### config.mk
export PLATFORM = ihp-sg13g2
export DESIGN_NAME = shift_issue
export DESIGN_NICKNAME = d
export VERILOG_FILES = /design/src/rtl/shift_issue.sv
export SDC_FILE = /design/constraint.sdc
export NUM_CORES = 1
export LEC_CHECK = 0
export ABC_AREA = 0
export BUFFER_PORTS_ARGS = -buffer_cell sg13g2_buf_4
export CORE_MARGIN = 17
export CORE_UTILIZATION = 34
export DETAILED_ROUTE_END_ITERATION = 10
export GPL_ROUTABILITY_DRIVEN = 0
export GPL_TIMING_DRIVEN = 1
export SLEW_MARGIN = 30
export SYNTH_ARGS = -nofsm -noshare
export SYNTH_HDL_FRONTEND = slang
export SYNTH_SLANG_ARGS = --single-unit
### constraint.sdc
create_clock -name CLK -period 2.5 [get_ports CLK]
set_input_delay 0.5 -clock CLK [delete_from_list [all_inputs] [get_ports CLK]]
set_output_delay 0.5 -clock CLK [all_outputs]
set_load 0.005 [all_outputs]
### src/rtl/shift_issue.sv
`default_nettype none
// ============================================================================
//  Module   : shift_issue
//  Purpose  : EX-stage issue register for the barrel shifter. Decodes the shift
//             class, forwards from EX/MEM, and buffers two entries (main+skid).
//  Revision : 1.0  initial release
// ============================================================================
module shift_issue (
    input  logic        CLK,
    input  logic        RST,
    input  logic [31:0] IR,
    input  logic [31:0] RS1_VAL,
    input  logic [31:0] RS2_VAL,
    input  logic        ID_VALID,
    output logic        ID_READY,
    input  logic        FWD_EN,
    input  logic [4:0]  FWD_RD,
    input  logic [31:0] FWD_VAL,
    input  logic        FLUSH,
    input  logic        EX_READY,
    output logic        EX_VALID,
    output logic [31:0] IN0,
    output logic [4:0]  S,
    output logic [1:0]  S2,
    output logic [4:0]  RD,
    output logic        SHIFT
);

    localparam logic [5:0] OPC_SPECIAL = 6'h00;
    localparam logic [5:0] OPC_SLLI    = 6'h14;
    localparam logic [5:0] OPC_SRLI    = 6'h16;
    localparam logic [5:0] OPC_SRAI    = 6'h17;
    localparam logic [5:0] FN_SLL      = 6'h04;
    localparam logic [5:0] FN_SRL      = 6'h06;
    localparam logic [5:0] FN_SRA      = 6'h07;

    localparam logic [1:0] S2_NONE     = 2'b00;
    localparam logic [1:0] S2_SLL      = 2'b01;
    localparam logic [1:0] S2_SRL      = 2'b10;
    localparam logic [1:0] S2_SRA      = 2'b11;

    typedef struct packed {
        logic [31:0] in0;
        logic [4:0]  s;
        logic [1:0]  s2;
        logic [4:0]  rd;
        logic        shift;
    } entry_t;

    // ------------------------------------------------------------------
    // Capture-cycle decode and forwarding
    // ------------------------------------------------------------------
    logic [5:0]  w_opcode;
    logic [5:0]  w_func;
    logic [4:0]  w_rs1;
    logic [4:0]  w_rs2;
    logic        w_fwd_rs1;
    logic        w_fwd_rs2;
    logic [31:0] w_rs1_val;
    logic [4:0]  w_rs2_amt;
    entry_t      w_in_entry;
    logic        w_unused;

    assign w_opcode  = IR[31:26];
    assign w_func    = IR[5:0];
    assign w_rs1     = IR[25:21];
    assign w_rs2     = IR[20:16];

    // r0 is hard-wired to zero, so it is never a forwarding target
    assign w_fwd_rs1 = FWD_EN && (FWD_RD != 5'd0) && (FWD_RD == w_rs1);
    assign w_fwd_rs2 = FWD_EN && (FWD_RD != 5'd0) && (FWD_RD == w_rs2);
    assign w_rs1_val = w_fwd_rs1 ? FWD_VAL      : RS1_VAL;
    assign w_rs2_amt = w_fwd_rs2 ? FWD_VAL[4:0] : RS2_VAL[4:0];

    assign w_unused  = ^{IR[10:6], RS2_VAL[31:5]};

    always_comb begin
        w_in_entry       = '0;
        w_in_entry.in0   = w_rs1_val;
        if (w_opcode == OPC_SPECIAL) begin
            unique case (w_func)
                FN_SLL:  w_in_entry.s2 = S2_SLL;
                FN_SRL:  w_in_entry.s2 = S2_SRL;
                FN_SRA:  w_in_entry.s2 = S2_SRA;
                default: w_in_entry.s2 = S2_NONE;
            endcase
            if (w_in_entry.s2 != S2_NONE) begin
                w_in_entry.s     = w_rs2_amt;
                w_in_entry.rd    = IR[15:11];
                w_in_entry.shift = 1'b1;
            end
        end else begin
            unique case (w_opcode)
                OPC_SLLI: w_in_entry.s2 = S2_SLL;
                OPC_SRLI: w_in_entry.s2 = S2_SRL;
                OPC_SRAI: w_in_entry.s2 = S2_SRA;
                default:  w_in_entry.s2 = S2_NONE;
            endcase
            if (w_in_entry.s2 != S2_NONE) begin
                w_in_entry.s     = IR[4:0];
                w_in_entry.rd    = IR[20:16];
                w_in_entry.shift = 1'b1;
            end
        end
    end

    // ------------------------------------------------------------------
    // Main + skid buffer
    // ------------------------------------------------------------------
    entry_t main_q, main_d;
    entry_t skid_q, skid_d;
    logic   main_vld_q, main_vld_d;
    logic   skid_vld_q, skid_vld_d;
    logic   id_ready_q, id_ready_d;
    logic   w_in_fire;
    logic   w_out_fire;

    assign w_in_fire  = ID_VALID && id_ready_q;
    assign w_out_fire = main_vld_q && EX_READY;

    always_comb begin
        main_d     = main_q;
        skid_d     = skid_q;
        main_vld_d = main_vld_q;
        skid_vld_d = skid_vld_q;
        if (FLUSH) begin
            main_vld_d = 1'b0;
            skid_vld_d = 1'b0;
        end else if (!main_vld_q || w_out_fire) begin
            // skid entry is older than anything arriving now, so it wins
            if (skid_vld_q) begin
                main_d     = skid_q;
                main_vld_d = 1'b1;
                skid_vld_d = 1'b0;
            end else if (w_in_fire) begin
                main_d     = w_in_entry;
                main_vld_d = 1'b1;
            end else begin
                main_vld_d = 1'b0;
            end
        end else if (w_in_fire) begin
            skid_d     = w_in_entry;
            skid_vld_d = 1'b1;
        end
        // Ready is a pure function of next occupancy: no EX_READY path to ID
        id_ready_d = !skid_vld_d;
    end

    always_ff @(posedge CLK) begin
        if (RST) begin
            main_q     <= '0;
            skid_q     <= '0;
            main_vld_q <= 1'b0;
            skid_vld_q <= 1'b0;
            id_ready_q <= 1'b0;
        end else begin
            main_q     <= main_d;
            skid_q     <= skid_d;
            main_vld_q <= main_vld_d;
            skid_vld_q <= skid_vld_d;
            id_ready_q <= id_ready_d;
        end
    end

    assign ID_READY = id_ready_q;
    assign EX_VALID = main_vld_q;
    assign IN0      = main_q.in0;
    assign S        = main_q.s;
    assign S2       = main_q.s2;
    assign RD       = main_q.rd;
    assign SHIFT    = main_q.shift;

endmodule
`default_nettype wire

-- Yosys cells after proc, flatten, opt, wreduce, memory -nomap -nowiden
Cells that the tools add are included.
Widths: inputs -> output; s select.
- bits in registers: 93
- bits in latches: 0
- bits in writable memories: 0
- ROM bits: 0
- input bits: 139
- logic and storage cells: 57
- memories kept: 0
- $add $sub $neg: 0
- $mul: 0
- divide/modulo/power cells: 0
- $lt $le $gt $ge: 0
- equality and inequality tests: 8
- shift operators: 0
- muxes and demuxes: 18
- bitwise operators: 2
- reductions and logical operators: 16
- operator list (operator ; number):
    $mux 45 ; 2
    $mux 32 ; 1
    $eq 6x3->1 const B ; 3
    $eq 6x5->1 const B ; 3
    $mux 5 ; 3
    $mux 13 ; 1
    $mux 6 ; 2
    $pmux 2 s3 ; 2
    $eq 5x5->1 ; 2
    $logic_not 6->1 ; 1
    $reduce_and 3->1 ; 2
    $reduce_bool 2->1 ; 3
    $logic_and 1x1->1 ; 5
    $mux 1 ; 5
    $reduce_bool 5->1 ; 1
    $mux 2 ; 2
    $logic_not 1->1 ; 2
    $not 1->1 ; 2
    $reduce_or 2->1 ; 1
    $logic_or 1x1->1 ; 1

-- Longest topological paths before layout
Gate-level depths: netlist of run 1.
- depth in word-level cells: 8
- depth in mapped cells: 9

-- Least setup slack after synthesis of run 1
OpenSTA, ideal clock, no wires.
- kind: in2reg
- from: input FWD_RD[2]
- to: register main_q (netlist bit IN0[10])
- setup time: 130 ps
- data arrival time: 1432 ps
- data required time: 2370 ps
- slack: 937 ps
- stages: 6
- buffers on the path: 1
- cell sequence: xnor2_1 nand4_1 nor4_2 buf_8 mux2_1 o21ai_1
- word-level cells in the longest chain between the ends: 6
- elaborated cells on any way between the ends: 7
- ends and longest elaborated chain (item ; RTL line ; text):
    start, declared ; 17 ; input logic [4:0] FWD_RD,
    $reduce_bool 5->1 ; 70 ; assign w_fwd_rs1 = FWD_EN && (FWD_RD != 5'd0) && (FWD_RD == w_rs1);
    $logic_and 1x1->1 ; 70 ;
    $logic_and 1x1->1 * ; 70 ;
    $mux 32 * ; 72 ; assign w_rs1_val = w_fwd_rs1 ? FWD_VAL : RS1_VAL;
    $mux 45 * ; 135 ; end else if (w_in_fire) begin
    $mux 45 * ; 131 ; if (skid_vld_q) begin
    end signal, assigned ; 157 ; main_q <= main_d;
    end, declared ; 110 ; entry_t main_q, main_d;
Every way passes the cells marked *; elsewhere a longest branch is shown, timed or not. The select of a mux whose other input is x is not followed.
A chain may end at the register's enable or synchronous reset.

-- Final worst setup path of run 1
- from: input FWD_RD[2]
- to: register main_q (netlist bit IN0[28])
The elaborated chain is that of the path after synthesis.

==> results of run 1 <==
[cell families (layout without fill, tap and decap cells)]
family / Yosys count / count (layout) / synth area share (%)
buffers and inverters: 130 / 328 / 9.28
multiplexers: 32 / 32 / 6.13
AND/OR/NAND/NOR: 172 / 172 / 17.5
flip-flops: 93 / 93 / 48.1
XOR/XNOR: 11 / 11 / 1.69
other: 1 / 93 / 0.0767
AO/OA/AOI/OAI: 169 / 169 / 17.2
[how the worst max path moves through the flow]
stage / end / cells past startpoint / slack [ns] / start
2_1_floorplan: IN0[10] / 6 / 0.94 / FWD_RD[2]
3_3_place_gp: IN0[12] / 8 / 0.55 / FWD_RD[1]
3_5_place_dp: skid_q[29] / 8 / 0.53 / FWD_RD[2]
4_1_cts: skid_q[29] / 8 / 0.84 / FWD_RD[2]
5_1_grt: IN0[26] / 8 / 0.75 / skid_vld_q
6_report: IN0[28] / 8 / 0.88 / FWD_RD[2]
[metrics by stage]
step	cells	cell area, sq um
global placement	878	12500
CTS	898	13300
finish	898	13300
floorplan	700	10100
global route	898	13300
detailed placement	878	12500
[power breakdown]
| group | switching, mW | internal, mW |
|---|---|---|
| combinational | 0.129 | 0.152 |
| clock | 0.449 | 0.961 |
| sequential | 0.00962 | 2.05 |
[cell usage after synthesis, drive strengths merged]
| cell | n | area (sq um) |
|---|---|---|
| xnor2 | 4 | 58.1 |
| xor2 | 7 | 102 |
| or2 | 1 | 9.07 |
| nand4 | 37 | 403 |
| nand3 | 44 | 399 |
| a21o | 2 | 25.4 |
| tiehi | 1 | 7.26 |
| nor4 | 4 | 76.2 |
| nand2b | 7 | 63.5 |
| and3 | 5 | 63.5 |
| and2 | 33 | 299 |
| dfrbpq | 93 | 4560 |
| a221oi | 16 | 232 |
| nor2b | 3 | 27.2 |
| nor3 | 9 | 81.6 |
| a21oi | 60 | 544 |
| buf | 52 | 454 |
| o21ai | 91 | 826 |
| nand2 | 11 | 79.8 |
| mux2 | 32 | 581 |
| nor2 | 16 | 123 |
| inv | 78 | 425 |
| and4 | 2 | 29.0 |
[registers in the layout, indices dropped and copies added (netlist names)]
| signal | flops |
|---|---|
| SHIFT | 1 |
| skid_q | 45 |
| S | 5 |
| EX_VALID | 1 |
| skid_vld_q | 1 |
| RD | 5 |
| ID_READY | 1 |
| IN0 | 32 |
| S2 | 2 |
[critical path, delay by kind of cell]
kind	cells	cell delay (ns)
buffers and inverters	3	0.46
AOI/OAI and AO/OA	1	0.11
muxes	1	0.18
xor gates and xnor gates	1	0.09
and+or+nand+nor	2	0.45
[area by class of cell]
cell class	count	area, sq um	area share [%]
Tie cell	93	675	5.09
Multi-Input combinational cell	384	4020	30.4
Clock buffer	17	749	5.65
Clock inverter	3	16.3	0.123
Inverter	78	425	3.20
Sequential cell	93	4560	34.4
Timing Repair Buffer	230	2810	21.2
[per-layer routing]
layer   vias to the layer above  global-route usage [%]  wire length, um
Metal5                        -                       0                0
Metal4                        0                       0              228
Metal3                       47                    11.6             9450
Metal2                     2101                    17.2            11400
Metal1                     2668                       -                -
==> flow_summary.json, run 1 <==
{
  "htreeDepth": 4,
  "cpMostUsedCell": "buf_4",
  "grt_util_all_layers_pct": 7.06,
  "worstMarginPinSlew_ns": 0.590,
  "max-slew-margin-rel_pct": 76.5,
  "numPortBuffers": 153,
  "dr_total_vias": 4816,
  "maxCapViolations": 0,
  "rr_endpoint": "IN0[13]",
  "io_pins": 186,
  "status": "finished, violations left",
  "nets": 1036,
  "setup_violations": 0,
  "crit_chain": "buf_4 -> xnor2_1 -> nand4_1 -> nor4_2 -> buf_4 -> buf_4 -> mux2_1 -> o21ai_1",
  "finalMaxSlewViolations": 0,
  "drc": 0,
  "final.period_utilization_pct": 64.7,
  "r2r_setup_slack_ns": 0.91,
  "r2r_start": "skid_vld_q",
  "slowest_stage": "nor4_2",
  "wl_per_cell_um": 23.5,
  "cts_buffer_depth": 2,
  "worstSetupPathType": "in -> reg",
  "cts_setup_buffers": 0,
  "hpwl_mm": 17.5,
  "dieWidth_um": 201,
  "grt_pass1_wl_mm": 32.3,
  "holdBufCountCts": 0,
  "holdWs_ns": 0.292,
  "netlist_instances": 608,
  "antenna_found_initial": 0,
  "cts_resized": 0,
  "numCtsBuffers": 17,
  "vias_per_cell": 5.36,
  "ir_worst_vdd_mv": 3.29,
  "hold_depth": 2,
  "finalPower_mw": 3.75,
  "drt_pass1_iterations": 4,
  "fp-row-count": 43,
  "post-route-util_pct": 49.0,
  "layout_common_cells": "buf_4, dfrbpq_1, tiehi",
  "hold-path-endpoint": "RD[2]",
  "yosysWarnings": 1,
  "place_ws_ns": 0.529,
  "worstPathArrival_ns": 1.78,
  "clock-sinks": 93,
  "clk_latency_ns": 0.30,
  "nFillCells": 1633,
  "synth_seq_area_share_pct": 48.1,
  "first_iter_violations": 197,
  "reg2regPathDepth": 9,
  "taps": 0,
  "syn_area_per_cell_sq_um": 15.6,
  "hold_path_class": "reg -> reg",
  "synth-seq-cells": 93,
  "setup-tns-final_ns": 0,
  "grt_pass1_vias": 5012,
  "slowest_delay_ns": 0.30,
  "hold_viol": 0,
  "fp.dieH_um": 201,
  "final_layout_size_suffix_gt1_share_pct": 20.8,
  "p_leak_nw": 942,
  "skew_ns": 0.00330,
  "ant_nets": 0,
  "synth_area_sq_mm": 0.00946,
  "rsz0062_at_grt": "no",
  "end_kind": "flip-flop",
  "path_clk_slew_ns": 0.03,
  "cts_tree": "built",
  "wirelength_mm": 21.1,
  "start_kind": "input port",
  "start_util_pct": 35.0,
  "period_needed_ns": 1.62,
  "area_growth_pct": 40.0,
  "violations": "max-fanout violations",
  "cts-root-buf": "buf_8",
  "grt_overflow": 0,
  "max_freq_ghz": 0.618,
  "setup_slack_ns": 0.882,
  "drv_fanout": 1,
  "grt_start_max_net_pins": 17,
  "layout_commonest_cell": "buf_4",
  "ys_types": 27,
  "min_from": "RD[2]",
  "path_max_fanout": 8,
  "core-area_sq_mm": 0.0271,
  "crit_required_ns": 2.66,
  "die_area_sq_mm": 0.0403,
  "power_density_mw_per_mm2": 283,
  "antenna_cells": 0
}
No activity file was read; power rests on OpenSTA's default activity.
==> inputs of run 2 (changes only) <==
==> constraint.sdc (replaced) <==
create_clock -name CLK -period 1.7 [get_ports CLK]
set_input_delay 0.34 -clock CLK [delete_from_list [all_inputs] [get_ports CLK]]
set_output_delay 0.34 -clock CLK [all_outputs]
set_load 0.005 [all_outputs]
==> run 2 against run 1 <==
Against the previous run: the run still ends with max-fanout violations unresolved; sequential cell count stayed put; combinational power is 50% higher; utilization is 0.36 points higher; total power is 48% higher; critical path type is now reg -> reg; design area is 0.74% higher; critical endpoint is now IN0[11]; sequential power is 47% higher; clock skew is 0.020 ns higher; via count is 0.10% higher.
==> flow_summary.json, run 2 (synthesis gave the netlist of run 1 again) <==
{
  "numCtsBuffers": 17,
  "wl_metal2_mm": 11.9,
  "slowest_delay_ns": 0.23,
  "hpwl_mm": 17.8,
  "status": "finished, violations left",
  "path_clk_slew_ns": 0.03,
  "start_util_pct": 35.0,
  "fp-row-count": 43,
  "p_sw_uw": 883,
  "antenna_found_initial": 0,
  "violations": "max-fanout violations",
  "nets": 1044,
  "drt_pass1_iterations": 4,
  "regMostFlops": "skid_q",
  "final.period_utilization_pct": 81.3,
  "numPortBuffers": 153,
  "end_kind": "flip-flop",
  "setup-tns-final_ns": 0,
  "core-area_sq_mm": 0.0271,
  "reg2regPathDepth": 6,
  "p_leak_nw": 944,
  "grt_pass1_wl_mm": 33.3,
  "wl_per_cell_um": 24.1,
  "path_delay_family": "buffers and inverters",
  "crit_required_ns": 1.88,
  "switching_share_pct": 15.9,
  "grt_overflow": 0,
  "crit_start": "skid_vld_q",
  "clk_latency_ns": 0.31,
  "dr_wl_metal3_mm": 9.47,
  "cts_setup_buffers": 0,
  "final_layout_size_suffix_gt1_share_pct": 22.0,
  "r2r_start": "skid_vld_q",
  "max_freq_ghz": 0.723,
  "min_from": "RST",
  "taps": 0,
  "period_needed_ns": 1.38,
  "nFillCells": 1587,
  "crit_cells": 6,
  "first_iter_violations": 177,
  "skew_ns": 0.0232,
  "drv_fanout": 1,
  "finalMaxSlewViolations": 0,
  "wirelength_mm": 21.8,
  "cpMostUsedCell": "buf_1",
  "largest_reg_flops": 45,
  "cts_buffer_depth": 2,
  "area_growth_pct": 41.1,
  "grt_pass1_vias": 5090,
  "worstSetupPathType": "reg -> reg",
  "crit_chain": "buf_1 -> inv_1 -> nand3_1 -> buf_1 -> buf_1 -> o21ai_1",
  "antenna_cells": 0,
  "power_density_mw_per_mm2": 415,
  "worstMarginPinSlew_ns": 0.382,
  "die_area_sq_mm": 0.0403,
  "worstPathArrival_ns": 1.56,
  "slowest_stage": "dfrbpq_1",
  "finalPower_mw": 5.54,
  "maxCapViolations": 0,
  "power.share.clock_pct": 37.8,
  "max-slew-margin-rel_pct": 84.8,
  "hold_path_class": "in -> reg",
  "power_frac_seq_pct": 54.6,
  "setup_violations": 0,
  "start_kind": "flip-flop",
  "fp.dieH_um": 201,
  "combPwrFrac_pct": 7.6,
  "hold_viol": 0,
  "wl_metal4_um": 400,
  "cts_tree": "built",
  "ir_worst_vdd_mv": 3.76,
  "dr_total_vias": 4821,
  "hold_depth": 2,
  "power.internal_mw": 4.65,
  "dieWidth_um": 201,
  "holdWs_ns": 0.207,
  "place_ws_ns": 0.0828,
  "cts-root-buf": "buf_8",
  "htreeDepth": 4,
  "cts_resized": 0,
  "grt_start_max_net_pins": 17,
  "ant_nets": 0,
  "post-route-util_pct": 49.3,
  "path_buf_inv": 4,
  "layout_commonest_cell": "buf_4",
  "io_pins": 186,
  "drc": 0,
  "path_max_fanout": 8,
  "clock-sinks": 93,
  "layout_common_cells": "buf_4, dfrbpq_1, tiehi",
  "setup_slack_ns": 0.318,
  "vias_per_cell": 5.32,
  "holdBufCountCts": 0,
  "rsz0062_at_grt": "no",
  "grt_util_all_layers_pct": 7.30
}
run 2: path summary, 6_finish.rpt:
path / endpoint / slack (ns)
setup reg to reg: IN0[11] / 0.32
setup / recovery: IN0[11] / 0.32
hold / removal: S2[1] / 0.21
hold reg to reg: RD[2] / 0.29
run 2: cell type report:
type | count | area (sq um) | area share (%)
Sequential cell | 93 | 4560 | 34.1
Multi-Input combinational cell | 384 | 4020 | 30.1
Timing Repair Buffer | 238 | 2910 | 21.8
Clock buffer | 17 | 749 | 5.61
Tie cell | 93 | 675 | 5.06
Inverter | 78 | 425 | 3.18
Clock inverter | 3 | 16.3 | 0.122
run 2: layer usage:
metal,global-route usage [%],vias up,part of all wire (%)
Metal5,0,-,0
Metal4,0,0,1.8
Metal3,11.9,63,43
Metal2,17.8,2076,55
Metal1,-,2682,-
run 2: through the flow:
| stage | instance area [sq um] | instances |
|---|---|---|
| after global placement | 12600 | 886 |
| final | 13400 | 906 |
| after global routing | 13400 | 906 |
| after detailed placement | 12600 | 886 |
| after floorplan | 10100 | 700 |
| after CTS | 13400 | 906 |
run 2: worst register-to-register path, stage delays in order (launching register included):
cell	delay [ns]
dfrbpq_1	0.23
buf_1	0.20
inv_1	0.21
nand3_1	0.17
buf_1	0.17
buf_1	0.18
o21ai_1	0.11
run 2: power by group through the flow:
stage               Combinational [mW]  Sequential [mW]  Clock, mW
CTS                              0.424             3.02       2.12
global placement                 0.419             3.05          0
finish                           0.422             3.02       2.09
floorplan                        0.174             3.05          0
global route                     0.465             3.02       2.21
detailed placement               0.423             3.05          0
==> inputs of run 3 (changes only) <==
==> constraint.sdc (replaced) <==
create_clock -name CLK -period 1.11 [get_ports CLK]
set_input_delay 0.222 -clock CLK [delete_from_list [all_inputs] [get_ports CLK]]
set_output_delay 0.222 -clock CLK [all_outputs]
set_load 0.005 [all_outputs]
==> run 3 against run 2 <==
Against the previous run: the flow still finishes with violations (max-fanout violations); utilization up 4.7 points; first-iteration DRC count up 49%; clock skew down 0.013 ns; sequential share of layout area down 2.9 points; combinational power up 81%; clock-buffer cell count unchanged; die area unchanged; clock power up 53%; highest routed layer is now Metal5.
==> flow_summary.json, run 3 (synthesis gave the netlist of run 1 again) <==
{
  "status": "finished, violations left",
  "violations": "max-fanout violations",
  "path_clk_slew_ns": 0.03,
  "period_needed_ns": 1.08,
  "power.share.clock_pct": 37.1,
  "switching_share_pct": 15.9,
  "cts_tree": "built",
  "final.period_utilization_pct": 97.6,
  "p_leak_nw": 898,
  "worstMarginPinSlew_ns": 0.208,
  "numCtsBuffers": 17,
  "p_sw_mw": 1.37,
  "maxCapViolations": 0,
  "regMostFlops": "skid_q",
  "start_util_pct": 35.0,
  "dr_total_vias": 5115,
  "end_kind": "flip-flop",
  "power_frac_seq_pct": 54.0,
  "worstSetupPathType": "in -> reg",
  "final_layout_size_suffix_gt1_share_pct": 27.9,
  "first_iter_violations": 263,
  "max_freq_ghz": 0.923,
  "grt_pass1_vias": 5230,
  "setup_violations": 0,
  "hold_path_class": "in -> reg",
  "vias_per_cell": 5.33,
  "ir_worst_vdd_mv": 13.9,
  "stdcell_count": 960,
  "area_growth_pct": 54.4,
  "wirelength_mm": 23.3,
  "path_max_fanout": 8,
  "grt_start_max_net_pins": 17,
  "place_area_sq_mm": 0.0135,
  "layout_commonest_cell": "buf_4",
  "grt_pass1_wl_mm": 35.3,
  "io_pins": 186,
  "grt_overflow": 0,
  "die_area_sq_mm": 0.0403,
  "numPortBuffers": 153,
  "finalPower_mw": 8.58,
  "worstPathArrival_ns": 1.25,
  "power_density_mw_per_mm2": 587,
  "ant_nets": 0,
  "start_kind": "input port",
  "nets": 1098,
  "fp.dieH_um": 201,
  "clk_latency_ns": 0.30,
  "antenna_found_initial": 0,
  "cts-root-buf": "buf_8",
  "wl_per_cell_um": 24.2,
  "setup_slack_ns": 0.0269,
  "cts_buffer_depth": 2,
  "hold_viol": 0,
  "power.internal_mw": 7.22,
  "taps": 0,
  "antenna_cells": 0,
  "stdcell_area_sq_mm": 0.0146,
  "skew_ns": 0.00984,
  "htreeDepth": 4,
  "largest_reg_flops": 45,
  "layout_common_cells": "buf_4, dfrbpq_1, tiehi",
  "fp-row-count": 43,
  "clock-sinks": 93,
  "post-route-util_pct": 54.0,
  "drv_fanout": 1,
  "drc": 0,
  "core-area_sq_mm": 0.0271,
  "max-slew-margin-rel_pct": 91.7,
  "hpwl_mm": 18.9,
  "dieWidth_um": 201,
  "place_inst": 934,
  "place_ws_ns": -0.353,
  "crit_required_ns": 1.28,
  "drt_pass1_iterations": 4,
  "grt_util_all_layers_pct": 7.65,
  "nFillCells": 1540,
  "rsz0062_at_grt": "yes",
  "finalMaxSlewViolations": 0,
  "combPwrFrac_pct": 8.9
}
-- run 3: path summary, 6_finish.rpt --
check,from,end,slack [ns],depth (start not counted)
setup / recovery,FWD_RD[0],IN0[30],0.03,9
hold / removal,IR[1],skid_q[9],0.15,3
setup reg to reg,EX_VALID,IN0[8],0.05,8
hold reg to reg,RD[0],RD[0],0.29,2
-- run 3: critical path: stages --
cell and delay (ns):
buf_4 0.08, xnor2_1 0.09, nand4_1 0.15, nor4_2 0.14
buf_2 0.12, buf_8 0.09, buf_16 0.08, mux2_1 0.19
o21ai_1 0.09
-- run 3: metrics by stage --
stage | setup TNS (ns) | hold slack [ns]
2_1_floorplan | -10.25 | 0.274
3_3_place_gp | -17.51 | 0.280
3_5_place_dp | -22.02 | 0.288
4_1_cts | -0.0317 | 0.140
5_1_grt | -1.18 | 0.133
6_report | 0 | 0.151
-- run 3: final cells by class --
class | instances | area (sq um) | area share [%]
clock inverter | 3 | 16.3 | 0.112
tie | 93 | 675 | 4.62
timing repair buffer | 292 | 4090 | 28.0
inverter | 78 | 425 | 2.91
clock buffer | 17 | 749 | 5.13
multi-input combinational | 384 | 4100 | 28.1
sequential | 93 | 4560 | 31.2
-- run 3: metal layers --
metal	global-route usage (%)	part of all wire, %	wire (um)	vias to the layer above
Metal1	-	-	-	2800
Metal2	18.7	53	12300	2213
Metal3	12.5	44	10300	100
Metal4	0.0996	2.5	578	2
Metal5	0	0.021	5	-
-- run 3: power groups by stage --
stage	combinational [mW]	sequential, mW	clock (mW)
finish	0.764	4.63	3.19
global route	0.834	4.63	3.38
global placement	0.730	4.67	0
detailed placement	0.734	4.67	0
CTS	0.741	4.63	3.25
floorplan	0.266	4.67	0
-- run 3: timing repair --
action	CTS	global route
resized for setup	4	28
hold buffers	0	0
pin swaps	2	30
endpoints found under the setup margin	23	76
setup buffers	1	5
